File: src/rtl/fetch_pkg.sv
// Shared types and instruction-field positions for the tinymips fetch stage.
package fetch_pkg;

  typedef enum logic [1:0] {
    S_RESET = 2'd0,
    S_FETCH = 2'd1,
    S_HOLD  = 2'd2
  } fetch_state_t;

  localparam logic [31:0] RESET_PC_DEFAULT = 32'h0000_0000;

  localparam int OP_MSB    = 31;
  localparam int OP_LSB    = 26;
  localparam int FUNCT_MSB = 5;
  localparam int FUNCT_LSB = 0;
  localparam int IMM_MSB   = 15;
  localparam int IMM_LSB   = 0;
  localparam int TGT_MSB   = 25;
  localparam int TGT_LSB   = 0;

  // Word-scaled, sign-extended branch displacement.
  function automatic logic [31:0] branch_offset(input logic [15:0] imm);
    return {{14{imm[15]}}, imm, 2'b00};
  endfunction

endpackage

File: src/rtl/pc_next.sv
// Combinational next-PC select: sequential, taken branch, or jump (jump wins).
module pc_next
  import fetch_pkg::*;
(
  input  logic [31:0] pc,
  input  logic [31:0] instr,
  input  logic        branch,
  input  logic        zero,
  input  logic        jump,
  output logic [31:0] next_pc
);

  logic [31:0] pc4;
  logic        unused_op;

  assign pc4       = pc + 32'd4;
  assign unused_op = ^instr[OP_MSB:OP_LSB];

  always_comb begin
    next_pc = pc4;
    if (jump) begin
      next_pc = {pc4[31:28], instr[TGT_MSB:TGT_LSB], 2'b00};
    end else if (branch && zero) begin
      next_pc = pc4 + branch_offset(instr[IMM_MSB:IMM_LSB]);
    end
  end

endmodule

File: src/rtl/fetch_unit.sv
// Instruction fetch stage: owns the PC, fetches over req/ack, holds the word until consumed.
// Optional FETCH_PERF_CNT_EN adds perf_fetched / perf_stall counters.
module fetch_unit
  import fetch_pkg::*;
#(
  parameter logic [31:0] RESET_PC = RESET_PC_DEFAULT
) (
  input  logic        clk,
  input  logic        rst_n,
  output logic        imem_req,
  output logic [31:0] imem_addr,
  input  logic        imem_ack,
  input  logic [31:0] imem_rdata,
  output logic [31:0] instr,
  output logic [5:0]  OP,
  output logic [5:0]  Funct,
  output logic [31:0] pc,
  output logic        instr_valid,
  input  logic        instr_ready,
  input  logic        Branch,
  input  logic        Zero,
  input  logic        JUMP,
`ifdef FETCH_PERF_CNT_EN
  output logic [31:0] perf_fetched,
  output logic [31:0] perf_stall,
`endif
  output logic [1:0]  state
);

  // Handshakes: imem_req is held with a stable imem_addr until imem_ack is seen on a
  // rising edge; instr_valid holds instr/pc stable until instr_ready is seen on an edge.
  fetch_state_t state_q, state_next;
  logic [31:0]  pc_q, instr_q, next_pc;
  logic         latch, consume;

  always_comb begin
    state_next  = state_q;
    imem_req    = 1'b0;
    instr_valid = 1'b0;
    latch       = 1'b0;
    consume     = 1'b0;
    unique case (state_q)
      S_RESET: state_next = S_FETCH;
      S_FETCH: begin
        imem_req = 1'b1;
        if (imem_ack) begin
          latch      = 1'b1;
          state_next = S_HOLD;
        end
      end
      S_HOLD: begin
        instr_valid = 1'b1;
        if (instr_ready) begin
          consume    = 1'b1;
          state_next = S_FETCH;
        end
      end
      default: state_next = S_RESET;
    endcase
  end

  always_ff @(posedge clk) begin
    if (!rst_n) begin
      state_q <= S_RESET;
      pc_q    <= RESET_PC;
      instr_q <= 32'd0;
    end else begin
      state_q <= state_next;
      if (latch)   instr_q <= imem_rdata;
      if (consume) pc_q    <= next_pc;
    end
  end

  // Control inputs only matter through next_pc, which is used solely on consume.
  pc_next u_pc_next (
    .pc      (pc_q),
    .instr   (instr_q),
    .branch  (Branch),
    .zero    (Zero),
    .jump    (JUMP),
    .next_pc (next_pc)
  );

`ifdef FETCH_PERF_CNT_EN
  always_ff @(posedge clk) begin
    if (!rst_n) begin
      perf_fetched <= 32'd0;
      perf_stall   <= 32'd0;
    end else begin
      if (consume) perf_fetched <= perf_fetched + 32'd1;
      if ((state_q == S_FETCH && !imem_ack) || (state_q == S_HOLD && !instr_ready))
        perf_stall <= perf_stall + 32'd1;
    end
  end
`endif

  assign imem_addr = pc_q;
  assign pc        = pc_q;
  assign instr     = instr_q;
  assign OP        = instr_q[OP_MSB:OP_LSB];
  assign Funct     = instr_q[FUNCT_MSB:FUNCT_LSB];
  assign state     = state_q;

endmodule
File: config.mk
export PLATFORM = ihp-sg13g2
export DESIGN_NAME = fetch_unit
export DESIGN_NICKNAME = d
export VERILOG_FILES = /design/src/rtl/fetch_pkg.sv /design/src/rtl/pc_next.sv /design/src/rtl/fetch_unit.sv
export SDC_FILE = /design/constraint.sdc
export NUM_CORES = 1
export LEC_CHECK = 0
export BUFFER_PORTS_ARGS = -buffer_cell sg13g2_buf_2
export CAP_MARGIN = 20
export CORE_ASPECT_RATIO = 2
export CORE_UTILIZATION = 55
export CTS_CLUSTER_DIAMETER = 60
export DETAILED_ROUTE_END_ITERATION = 10
export PLACE_DENSITY = 0.88
export SETUP_SLACK_MARGIN = 0.3
export SLEW_MARGIN = 40
export SYNTH_ARGS = -nofsm -noshare
export SYNTH_HDL_FRONTEND = slang
export SYNTH_SLANG_ARGS = --single-unit
File: constraint.sdc
create_clock -name clk -period 4.2 [get_ports clk]
set_input_delay 0.21 -clock clk [delete_from_list [all_inputs] [get_ports clk]]
set_output_delay 0.21 -clock clk [all_outputs]
set_load 0.005 [all_outputs]
==> impl_metrics.tcl, run 1 <==
set metrics [dict create \
    avgSynthCellArea_um2 12.2 \
    port_buffers 146 \
    fin_crit_sh 0.781 \
    clk_pin_slew_ps 30 \
    hp-class "primary input to register" \
    maxCapViolations 0 \
    start_util 0.559 \
    critical_path_buf_inv_count 2 \
    fanout_violations 1 \
    worst-path-stages 12 \
    synth-compound-area-share 0.227 \
    seqCellArea_mm2 0.00314 \
    drc 0 \
    cp-startpoint "imem_addr[2]$_SDFFE_PN0P_" \
    synth_area_leader_cell "dfrbpq_1" \
    ios 151 \
    wl_metal3_um 10300 \
    cts-buffers-inserted 17 \
    dieArea_mm2 0.0332 \
    synth.cell_area_mm2 0.0117 \
    finalSetupTns_ps 0 \
    core_area_mm2 0.0209 \
    multiInputGateArea_mm2 0.00705 \
    grt_pass1_vias 6820 \
    yosysUniqueCellTypes 37 \
    outcome "finished, violations left" \
    irDropWorstVdd_mv 1.46 \
    antennaDiodeCount 0 \
    drtPass1Iterations 4 \
    grt_max_degree 17 \
    slew_violations 0 \
    cp_top_family "simple AND/OR/NAND/NOR gates" \
    design_area_mm2 0.0136 \
    ys_seq_elements 64 \
    skew_ps 11.2 \
    slowest_stage "nand4_1" \
    setup_viol 0 \
    cts_buffer_depth 2 \
    finalCriticalPeriod_ps 3280 \
    metal2_length_um 15600 \
    cts-hold-fix-buffers 0 \
    overflow 0 \
    final.fill_count 1114 \
    cellLeakagePower_nw 524 \
    cp_cell_sequence "buf_1 > and3_1 > buf_1 > nand4_1 > nor4_2 > xnor2_1 > nand4_1 > a21o_1 > a221oi_1 > mux2_1 > a22oi_1 > mux2_1" \
    synth_comb_area_leader "simple AND/OR/NAND/NOR gates" \
    num_rows 54 \
    fmax_mhz 305 \
    synth_top_area_frac 0.269 \
    synth_area_leaders "dfrbpq_1 27%, o21ai_1 8.2%, buf_1 7.5%" \
    placed_area_mm2 0.0129 \
    drt-vias-per-instance 6.77 \
    nNetsFinal 1168 \
    slew_headroom 0.772 \
    antenna_found_initial 0 \
    reg2reg_depth 12 \
    synth-xor-area-share 0.0361 \
    cts.sinks 64 \
    cp-start-kind "register" \
    n_tap_cell 0 \
    htreeDepth 4 \
    r2r_start "imem_addr[2]$_SDFFE_PN0P_" \
    place_congestion 0.549 \
    top_layer "Metal5" \
    cts_resized 0 \
    avgRoutedWirePerCell_um 27.4 \
    drt-total-wl_um 30800 \
    worstPathArrival_ps 3450 \
    die_width_um 138 \
    cp-endpoint "imem_addr[28]$_SDFFE_PN0P_" \
    hold_violations 0 \
    p_per_area_mw_per_mm2 133 \
    hpwl_um 24900 \
    synth_cells 955 \
    cts_tree "built" \
    synth_simple_gate_area_share 0.294 \
    grt_pass1_wl_um 47100 \
    ant_nets 0 \
    criticalPathCategory "register to register" \
    max_stage_delay_ps 520 \
    drtIter0Drc 752 \
    synth-seq-area-share 0.269 \
    violations "max-fanout violations" \
    worstReg2RegEnd "imem_addr[28]$_SDFFE_PN0P_" \
    dr_wl_metal4_um 4930 \
    synthTopCellsByCount "120 x buf_1, 105 x o21ai_1, 100 x nand2_1" \
    ff2ff_setup_slack_ps 920 \
    worst_pin_slew_ps 571 \
    worstPathRequired_ps 4370 \
    gr-usage-all-layers 0.126 \
    drive_gt1_frac 0.154 \
    cts_setup_buffers 0 \
    cts-root-buf "buf_8" \
    synth_mux_area_frac 0.0482 \
    worstPathMaxFanout 8 \
    areaGrowthSynthToFinish_pct 16.8 \
    ys.flop_type "dfrbpq_1" \
    die_y_um 241 \
    rsz0062_at_grt "false" \
    yosys_warnings 1 \
    cp-end-kind "register" \
    vias 7627 \
    yosysMostFrequentCell "buf_1" \
    clock_latency_ps 290 \
]
-- where the power goes --
group	internal [mW]	total, mW	switching [mW]
logic	0.0584	0.156	0.0978
clock network	0.569	0.793	0.223
registers	0.849	0.865	0.0158
total	1.48	1.81	0.337
-- cells in the final DEF, fill, tap and decap left out, types with 6 or more instances in the layout --
master and count:
nor3_1 28, nand3_1 36, mux2_1 31, or4_1 6, buf_1 93, a221oi_1 19, a22oi_1 27, buf_2 146
a21oi_1 94, buf_16 16, nor4_1 15, o21ai_1 105, a21o_1 19, dfrbpq_1 64, xor2_1 8, and2_1 28
inv_1 34, nor2b_1 8, and4_1 12, tiehi 64, nand4_1 21, and3_1 11, nor2_1 74, nand2b_1 11
or2_1 13, xnor2_1 21, nand2_1 100
-- state kept, by name, summed over array words and instances, names as in the netlist --
register,cells
state,2
imem_addr,30
instr,32
-- per-layer routing --
layer   track usage  vias to the layer above
Metal1            -                     3610
Metal2        0.361                     3419
Metal3        0.141                      589
Metal4       0.0337                        9
Metal5            0                        -
-- cell families (layout without fill, tap and decap cells) --
kind of cell	after synthesis	count (layout)
flops	64	64
xor+xnor	29	29
compound gates	266	266
buf+inv	184	290
mux	31	31
simple gates	379	379
other cells	2	68
-- cell type report --
| type | instances | share of cell area |
|---|---|---|
| Clock buffer | 17 | 0.0550 |
| Inverter | 34 | 0.0136 |
| Multi-Input combinational cell | 705 | 0.518 |
| Sequential cell | 64 | 0.230 |
| Tie cell | 68 | 0.0362 |
| Timing Repair Buffer | 239 | 0.147 |
-- how the worst min path moves through the flow --
stage / cells after the start / to / slack, ps / start
after global placement: 2 / instr[26]$_SDFFE_PN0P_ / 310 / instr[26]$_SDFFE_PN0P_
after floorplan: 2 / instr[17]$_SDFFE_PN0P_ / 300 / instr[17]$_SDFFE_PN0P_
after global routing: 3 / instr[27]$_SDFFE_PN0P_ / 60 / imem_rdata[27]
after CTS: 3 / instr[30]$_SDFFE_PN0P_ / 70 / imem_rdata[30]
final: 3 / instr[30]$_SDFFE_PN0P_ / 90 / imem_rdata[30]
after detailed placement: 2 / instr[31]$_SDFFE_PN0P_ / 310 / instr[31]$_SDFFE_PN0P_
-- stage by stage --
stage / hold slack [ps] / total power [mW] / instances / util / worst slack [ps]
6_report: 87.5 / 1.81 / 1127 / 0.652 / 918
3_3_place_gp: 306 / 1.02 / 1110 / 0.617 / 1230
4_1_cts: 70.6 / 1.82 / 1127 / 0.652 / 1060
3_5_place_dp: 314 / 1.02 / 1110 / 0.617 / 1080
2_1_floorplan: 301 / 0.961 / 1021 / - / 1980
5_1_grt: 56.2 / 1.87 / 1127 / 0.652 / 785
-- worst register-to-register path, stage by stage (launching register included) --
cell	delay, ps
dfrbpq_1	260
buf_1	190
and3_1	250
buf_1	200
nand4_1	520
nor4_2	330
xnor2_1	340
nand4_1	210
a21o_1	160
a221oi_1	210
mux2_1	230
a22oi_1	100
mux2_1	180
(Power assumes the default switching activity.)
==> run 2, diff against run 1 <==
--- a/config.mk
+++ b/config.mk
@@ -5,13 +5,14 @@
 export SDC_FILE = /design/constraint.sdc
 export NUM_CORES = 1
 export LEC_CHECK = 0
+export ABC_AREA = 1
 export BUFFER_PORTS_ARGS = -buffer_cell sg13g2_buf_2
 export CAP_MARGIN = 20
 export CORE_ASPECT_RATIO = 2
 export CORE_UTILIZATION = 55
 export CTS_CLUSTER_DIAMETER = 60
 export DETAILED_ROUTE_END_ITERATION = 10
-export PLACE_DENSITY = 0.88
+export PLACE_DENSITY = 0.91
 export SETUP_SLACK_MARGIN = 0.3
 export SLEW_MARGIN = 40
 export SYNTH_ARGS = -nofsm -noshare
==> constraint.sdc (replaced) <==
create_clock -name clk -period 3.1 [get_ports clk]
set_input_delay 0.155 -clock clk [delete_from_list [all_inputs] [get_ports clk]]
set_output_delay 0.155 -clock clk [all_outputs]
set_load 0.005 [all_outputs]
==> run 2 against run 1 <==
Compared with the run above:
- the run ends with max-fanout violations, negative setup slack unresolved
- register-to-register slack lost 1800 ps
- cell count grew 0.98%
- utilization grew 19 points
- die area shrank 20%
- clock skew shrank 3.5 ps
- clock-buffer cell count grew 14
- synthesized area shrank 24%
- power grew 47%
- clock power grew 48%
- sequential share of layout area grew 0.98 points
- non-clock buffer count grew 158
- final area shrank 3.9%
- largest power group unchanged
- critical endpoint is now imem_addr[7]$_SDFFE_PN0P_
==> impl_metrics.tcl, run 2 <==
set metrics [dict create \
    outcome "finished, violations left" \
    yosysUniqueCellTypes 30 \
    worst_slack_ps -836 \
    r2r_start "imem_addr[3]$_SDFFE_PN0P_" \
    gr-usage-all-layers 0.149 \
    synth_top_area_frac 0.356 \
    synthTopCellsByCount "106 x nand2_1, 94 x a21oi_1, 86 x inv_1" \
    final.fill_count 491 \
    die_y_um 214 \
    worst_pin_slew_ps 298 \
    hold_depth 3 \
    die_width_um 125 \
    port_buffers 146 \
    final_cell_mix "209 x buf_1, 198 x buf_2, 85 x a21oi_1" \
    drt-vias-per-instance 6.63 \
    ys.flop_type "dfrbpq_1" \
    clock_latency_ps 300 \
    grt_max_degree 17 \
    worstReg2RegEnd "imem_addr[7]$_SDFFE_PN0P_" \
    cts_tree "built" \
    synth_area_leader_cell "dfrbpq_1" \
    synth-seq-area-share 0.356 \
    antennaDiodeCount 0 \
    cellLeakagePower_nw 276 \
    min_from "imem_rdata[4]" \
    hpwl_um 17200 \
    areaGrowthSynthToFinish_pct 48.5 \
    grt_pass1_wl_um 43300 \
    ant_nets 0 \
    yosys_warnings 1 \
    start_util 0.571 \
    drtIter0Drc 1044 \
    synth.cell_area_mm2 0.00881 \
    dieArea_mm2 0.0266 \
    final_common_cell "buf_1" \
    drt-total-wl_um 35400 \
    core_area_mm2 0.0154 \
    violations "max-fanout violations, negative setup slack" \
    irDropWorstVdd_mv 2.82 \
    worstPathRequired_ps 3270 \
    worstPathArrival_ps 4110 \
    design_area_mm2 0.0131 \
    cp-start-kind "register" \
    fmax_mhz 254 \
    worstPathMaxFanout 3 \
    grt_pass1_vias 6106 \
    drc 0 \
    drtPass1Iterations 7 \
    skew_ps 7.67 \
    cts-root-buf "buf_8" \
    largest_register_ff_count 32 \
    slew_headroom 0.881 \
    criticalPathCategory "register to register" \
    n_tap_cell 0 \
    fanout_violations 1 \
    fin_crit_sh 1.27 \
    antenna_found_initial 0 \
    clk_pin_slew_ps 30 \
    slowest_stage "dfrbpq_2" \
    nNetsFinal 1165 \
    synth_cells 721 \
    placed_area_mm2 0.0103 \
    place_congestion 0.551 \
    ios 151 \
    synth_area_leaders "dfrbpq_1 36%, a21oi_1 9.7%, nand2_1 8.7%" \
    htreeDepth 4 \
    min_to "instr[4]$_SDFFE_PN0P_" \
    cp-end-kind "register" \
    rsz0062_at_grt "true" \
    max_stage_delay_ps 200 \
    hold-worst-slack_ps 60.8 \
    yosysMostFrequentCell "nand2_1" \
    seqCellArea_mm2 0.00314 \
    p_per_area_mw_per_mm2 203 \
    finalCriticalPeriod_ps 3940 \
    hp-class "primary input to register" \
    ff2ff_setup_slack_ps -840 \
    cts-buffers-inserted 17 \
    setup_viol 16 \
    cts_buffer_depth 2 \
    cp_common_cell "buf_1" \
    avgRoutedWirePerCell_um 31.1 \
    cts.sinks 64 \
    num_rows 46 \
    slew_violations 0 \
    vias 7547 \
    ys_seq_elements 64 \
    overflow 0 \
    drive_gt1_frac 0.283 \
    avgSynthCellArea_um2 12.2 \
    multiInputGateArea_mm2 0.00479 \
    hold_violations 0 \
    post-place-cells 902 \
    maxCapViolations 0 \
    reg2reg_depth 42 \
    fin_cells 1138 \
]
run 2: cell types whose count changed after synthesis, sizes merged, moves of 22 or more:
cell and change:
a22oi -23, mux2 -31, inv +56, and2 -26, o21ai -36, nor3 -22
buf -73
run 2: metrics by stage:
stage | TNS (ps) | utilization | total power [mW] | setup slack (ps)
5_1_grt | -10480 | 0.847 | 2.71 | -960
6_report | -8070 | 0.847 | 2.66 | -836
4_1_cts | -33.8 | 0.808 | 2.58 | -29.6
3_5_place_dp | -393 | 0.668 | 1.42 | -143
3_3_place_gp | 0 | 0.668 | 1.42 | 8.41
2_1_floorplan | 0 | - | 1.33 | 36.0
run 2: how the worst max path moves through the flow:
stage | cells after the start | to | slack [ps] | start
after floorplan | 31 | imem_addr[31]$_SDFFE_PN0P_ | 40 | imem_addr[2]$_SDFFE_PN0P_
after global placement | 32 | imem_addr[31]$_SDFFE_PN0P_ | 8 | imem_addr[3]$_SDFFE_PN0P_
after detailed placement | 32 | imem_addr[31]$_SDFFE_PN0P_ | -140 | imem_addr[3]$_SDFFE_PN0P_
after CTS | 44 | imem_addr[5]$_SDFFE_PN0P_ | -30 | imem_addr[2]$_SDFFE_PN0P_
after global routing | 39 | imem_addr[15]$_SDFFE_PN0P_ | -960 | imem_addr[3]$_SDFFE_PN0P_
final | 42 | imem_addr[7]$_SDFFE_PN0P_ | -840 | imem_addr[3]$_SDFFE_PN0P_
run 2: report_power, final:
part	internal, mW	switching [mW]
clock	0.822	0.343
combinational	0.109	0.194
sequential	1.17	0.0237
run 2: per-layer routing:
| metal | vias to the layer above | track usage | wire [µm] |
|---|---|---|---|
| Metal1 | 3113 | - | - |
| Metal2 | 3407 | 0.411 | 15000 |
| Metal3 | 982 | 0.177 | 12300 |
| Metal4 | 45 | 0.0462 | 8010 |
| Metal5 | - | 0 | 165 |
run 2: area by class of cell:
| type | count | area share |
|---|---|---|
| clock buffers | 31 | 0.0650 |
| inverters | 90 | 0.0390 |
| multi-input cells | 488 | 0.366 |
| flip-flops and latches | 64 | 0.240 |
| tie cells | 68 | 0.0377 |
| repair buffers | 397 | 0.252 |
run 2: critical path, delay by kind of cell, from the launching register on:
| family | cells | cell delay, ps |
|---|---|---|
| DFF | 1 | 200 |
| xor gates and xnor gates | 2 | 280 |
| and+or+nand+nor | 5 | 610 |
| buffers and inverters | 34 | 2660 |
| AOI/OAI and AO/OA | 1 | 70 |
run 2: cell families after synthesis:
kind of cell	synth area share
and+or+nand+nor	0.251
AOI/OAI and AO/OA	0.201
buffers and inverters	0.130
DFF	0.356
xor gates and xnor gates	0.0609
other	0.00165
run 2: repair_timing:
action / in CTS / in global routing
pin swaps: 35 / 45
hold buffers: 0 / 0
setup endpoints to repair: 9 / 18
setup buffers: 159 / 46
resized for setup: 39 / 91
==> run 3, diff against run 2 <==
--- a/config.mk
+++ b/config.mk
@@ -12,9 +12,10 @@
 export CORE_UTILIZATION = 55
 export CTS_CLUSTER_DIAMETER = 60
 export DETAILED_ROUTE_END_ITERATION = 10
-export PLACE_DENSITY = 0.91
+export PLACE_DENSITY = 0.89
 export SETUP_SLACK_MARGIN = 0.3
 export SLEW_MARGIN = 40
 export SYNTH_ARGS = -nofsm -noshare
 export SYNTH_HDL_FRONTEND = slang
+export SYNTH_HIERARCHICAL = 1
 export SYNTH_SLANG_ARGS = --single-unit
==> run 3 against run 2 <==
Compared with the run above:
- the flow still finishes with violations (max-fanout violations, negative setup slack)
- die area increased by 16%
- maximum frequency grew 20%
- critical path depth fell by 13
- power grew 2.4%
- critical endpoint is now imem_addr[31]$_SDFFE_PN0P_
- largest power group unchanged
- highest routed layer unchanged
==> impl_metrics.tcl, run 3 <==
set metrics [dict create \
    outcome "finished, violations left" \
    violations "max-fanout violations, negative setup slack" \
    p_sw_uw 578 \
    core_area_mm2 0.0189 \
    synth_cells 961 \
    seqCellArea_mm2 0.00324 \
    gr-usage-all-layers 0.110 \
    synth_top_area_frac 0.302 \
    fanout_violations 1 \
    slowest_stage "nand3b_1" \
    antennaDiodeCount 0 \
    clock_latency_ps 300 \
    slew_headroom 0.826 \
    synth-seq-area-share 0.302 \
    cts-root-buf "buf_8" \
    grt_pass1_vias 5827 \
    start_util 0.567 \
    synth-xor-area-share 0.0651 \
    avgRoutedWirePerCell_um 21.0 \
    maxCapViolations 0 \
    synthTopCellsByCount "206 x nand2_1, 185 x inv_1, 89 x nand3_1" \
    rsz0062_at_grt "true" \
    synth_area_leader_cell "dfrbpq_1" \
    max_stage_delay_ps 210 \
    fin_crit_sh 1.06 \
    cts_tree "built" \
    drtIter0Drc 626 \
    worstPathArrival_ps 3460 \
    yosysUniqueCellTypes 29 \
    post-place-cells 1166 \
    total_power_mw 2.72 \
    cts.sinks 66 \
    drive_gt1_frac 0.217 \
    num_rows 51 \
    ant_nets 0 \
    cts-buffers-inserted 17 \
    multiInputGateArea_mm2 0.00578 \
    port_buffers 150 \
    cp-start-kind "register" \
    avgSynthCellArea_um2 11.1 \
    worst_slack_ps -178 \
    ios 151 \
    internal_power_mw 2.15 \
    slew_violations 0 \
    synth_simple_gate_area_share 0.379 \
    ff2ff_setup_slack_ps -180 \
    n_tap_cell 0 \
    drt-vias-per-instance 5.39 \
    p_per_area_mw_per_mm2 198 \
    clk_pin_slew_ps 30 \
    finalCriticalPeriod_ps 3280 \
    fin_cells 1260 \
    p_comb_frac 0.132 \
    synth.cell_area_mm2 0.0107 \
    antenna_found_initial 0 \
    yosys_warnings 4 \
    synth_comb_area_leader "simple AND/OR/NAND/NOR gates" \
    synth-compound-area-share 0.0770 \
    worst_pin_slew_ps 436 \
    worstPathRequired_ps 3290 \
    hold_violations 0 \
    die_width_um 134 \
    drc 0 \
    drtPass1Iterations 5 \
    cts_buffer_depth 2 \
    final_cell_mix "193 x inv_1, 182 x nand2_1, 168 x buf_2" \
    hp-class "primary input to register" \
    grt_max_degree 17 \
    hpwl_um 18900 \
    setup_viol 7 \
    ys.flop_type "dfrbpq_1" \
    worstPathMaxFanout 4 \
    dieArea_mm2 0.0310 \
    clkPwrFrac 0.412 \
    drt-total-wl_um 26500 \
    cp-end-kind "register" \
    finalSetupTns_ps -876 \
    pwr-share-seq 0.456 \
    overflow 0 \
    skew_ps 7.23 \
    final_common_cell "inv_1" \
    sw_frac_of_total 0.212 \
    synth_mux_area_frac 0 \
    criticalPathCategory "register to register" \
    die_y_um 232 \
    grt_pass1_wl_um 38500 \
    irDropWorstVdd_mv 2.83 \
    synth_area_leaders "dfrbpq_1 30%, nand2_1 14%, inv_1 9.4%" \
    fmax_mhz 305 \
    ys_seq_elements 66 \
    nNetsFinal 1287 \
    htreeDepth 4 \
    cellLeakagePower_nw 413 \
    place_congestion 0.527 \
    vias 6792 \
    yosysMostFrequentCell "nand2_1" \
    final.fill_count 913 \
    areaGrowthSynthToFinish_pct 28.5 \
]
[run 3: repair_timing]
item | CTS | global route
hold buffers | 0 | 1
gates resized for setup | 17 | 55
endpoints found under the hold margin | 0 | 1
endpoints found under the setup margin | 9 | 12
pin swaps | 17 | 33
setup buffers | 38 | 24
[run 3: path summary, 6_finish.rpt]
path                                  start                          to  depth (start not counted)
setup / recovery  imem_addr[3]$_SDFFE_PN0P_  imem_addr[31]$_SDFFE_PN0P_                         29
hold / removal               imem_rdata[27]      instr[27]$_SDFFE_PN0P_                          4
setup reg to reg  imem_addr[3]$_SDFFE_PN0P_  imem_addr[31]$_SDFFE_PN0P_                         29
hold reg to reg      instr[29]$_SDFFE_PN0P_      instr[29]$_SDFFE_PN0P_                          4
[run 3: area by class of cell]
class	instances	area share
inverter	187	0.0751
timing repair buffer	287	0.174
multi-input combinational	623	0.420
tie	66	0.0348
clock inverter	14	0.00554
sequential	66	0.235
clock buffer	17	0.0545
[run 3: cells by family after synthesis]
family	Yosys count
and+or+nand+nor	490
buffers and inverters	271
AOI/OAI and AO/OA	85
DFF	66
xor gates and xnor gates	48
other	1
[run 3: power by group through the flow]
| stage | Clock [mW] | Sequential (mW) | Combinational, mW |
|---|---|---|---|
| after CTS | 1.14 | 1.24 | 0.334 |
| after global routing | 1.18 | 1.25 | 0.399 |
| after floorplan | 0 | 1.24 | 0.231 |
| after detailed placement | 0 | 1.25 | 0.324 |
| after global placement | 0 | 1.25 | 0.317 |
| final | 1.12 | 1.24 | 0.361 |
[run 3: metal layers]
| layer | track usage | wire [µm] | part of all wire |
|---|---|---|---|
| Metal4 | 0.00617 | 3150 | 0.12 |
| Metal5 | 0 | 57 | 0.0022 |
| Metal2 | 0.313 | 13700 | 0.52 |
| Metal3 | 0.140 | 9580 | 0.36 |
[run 3: worst max-delay path, delay by kind of cell, from the launching register on]
| kind | cells | cell delay (ps) |
|---|---|---|
| and+or+nand+nor | 24 | 2360 |
| xor gates and xnor gates | 2 | 340 |
| buffers and inverters | 3 | 270 |
| DFF | 1 | 190 |
[run 3: through the flow]
| stage | area [µm²] | hold WS, ps | util | worst slack [ps] |
|---|---|---|---|---|
| after detailed placement | 12200 | 325 | 0.647 | -69.4 |
| after floorplan | 11200 | 322 | - | 23.6 |
| final | 13700 | 108 | 0.728 | -178 |
| after CTS | 13400 | 0.473 | 0.709 | 24.7 |
| after global routing | 13700 | 72.5 | 0.728 | -425 |
| after global placement | 12200 | 318 | 0.647 | 23.1 |
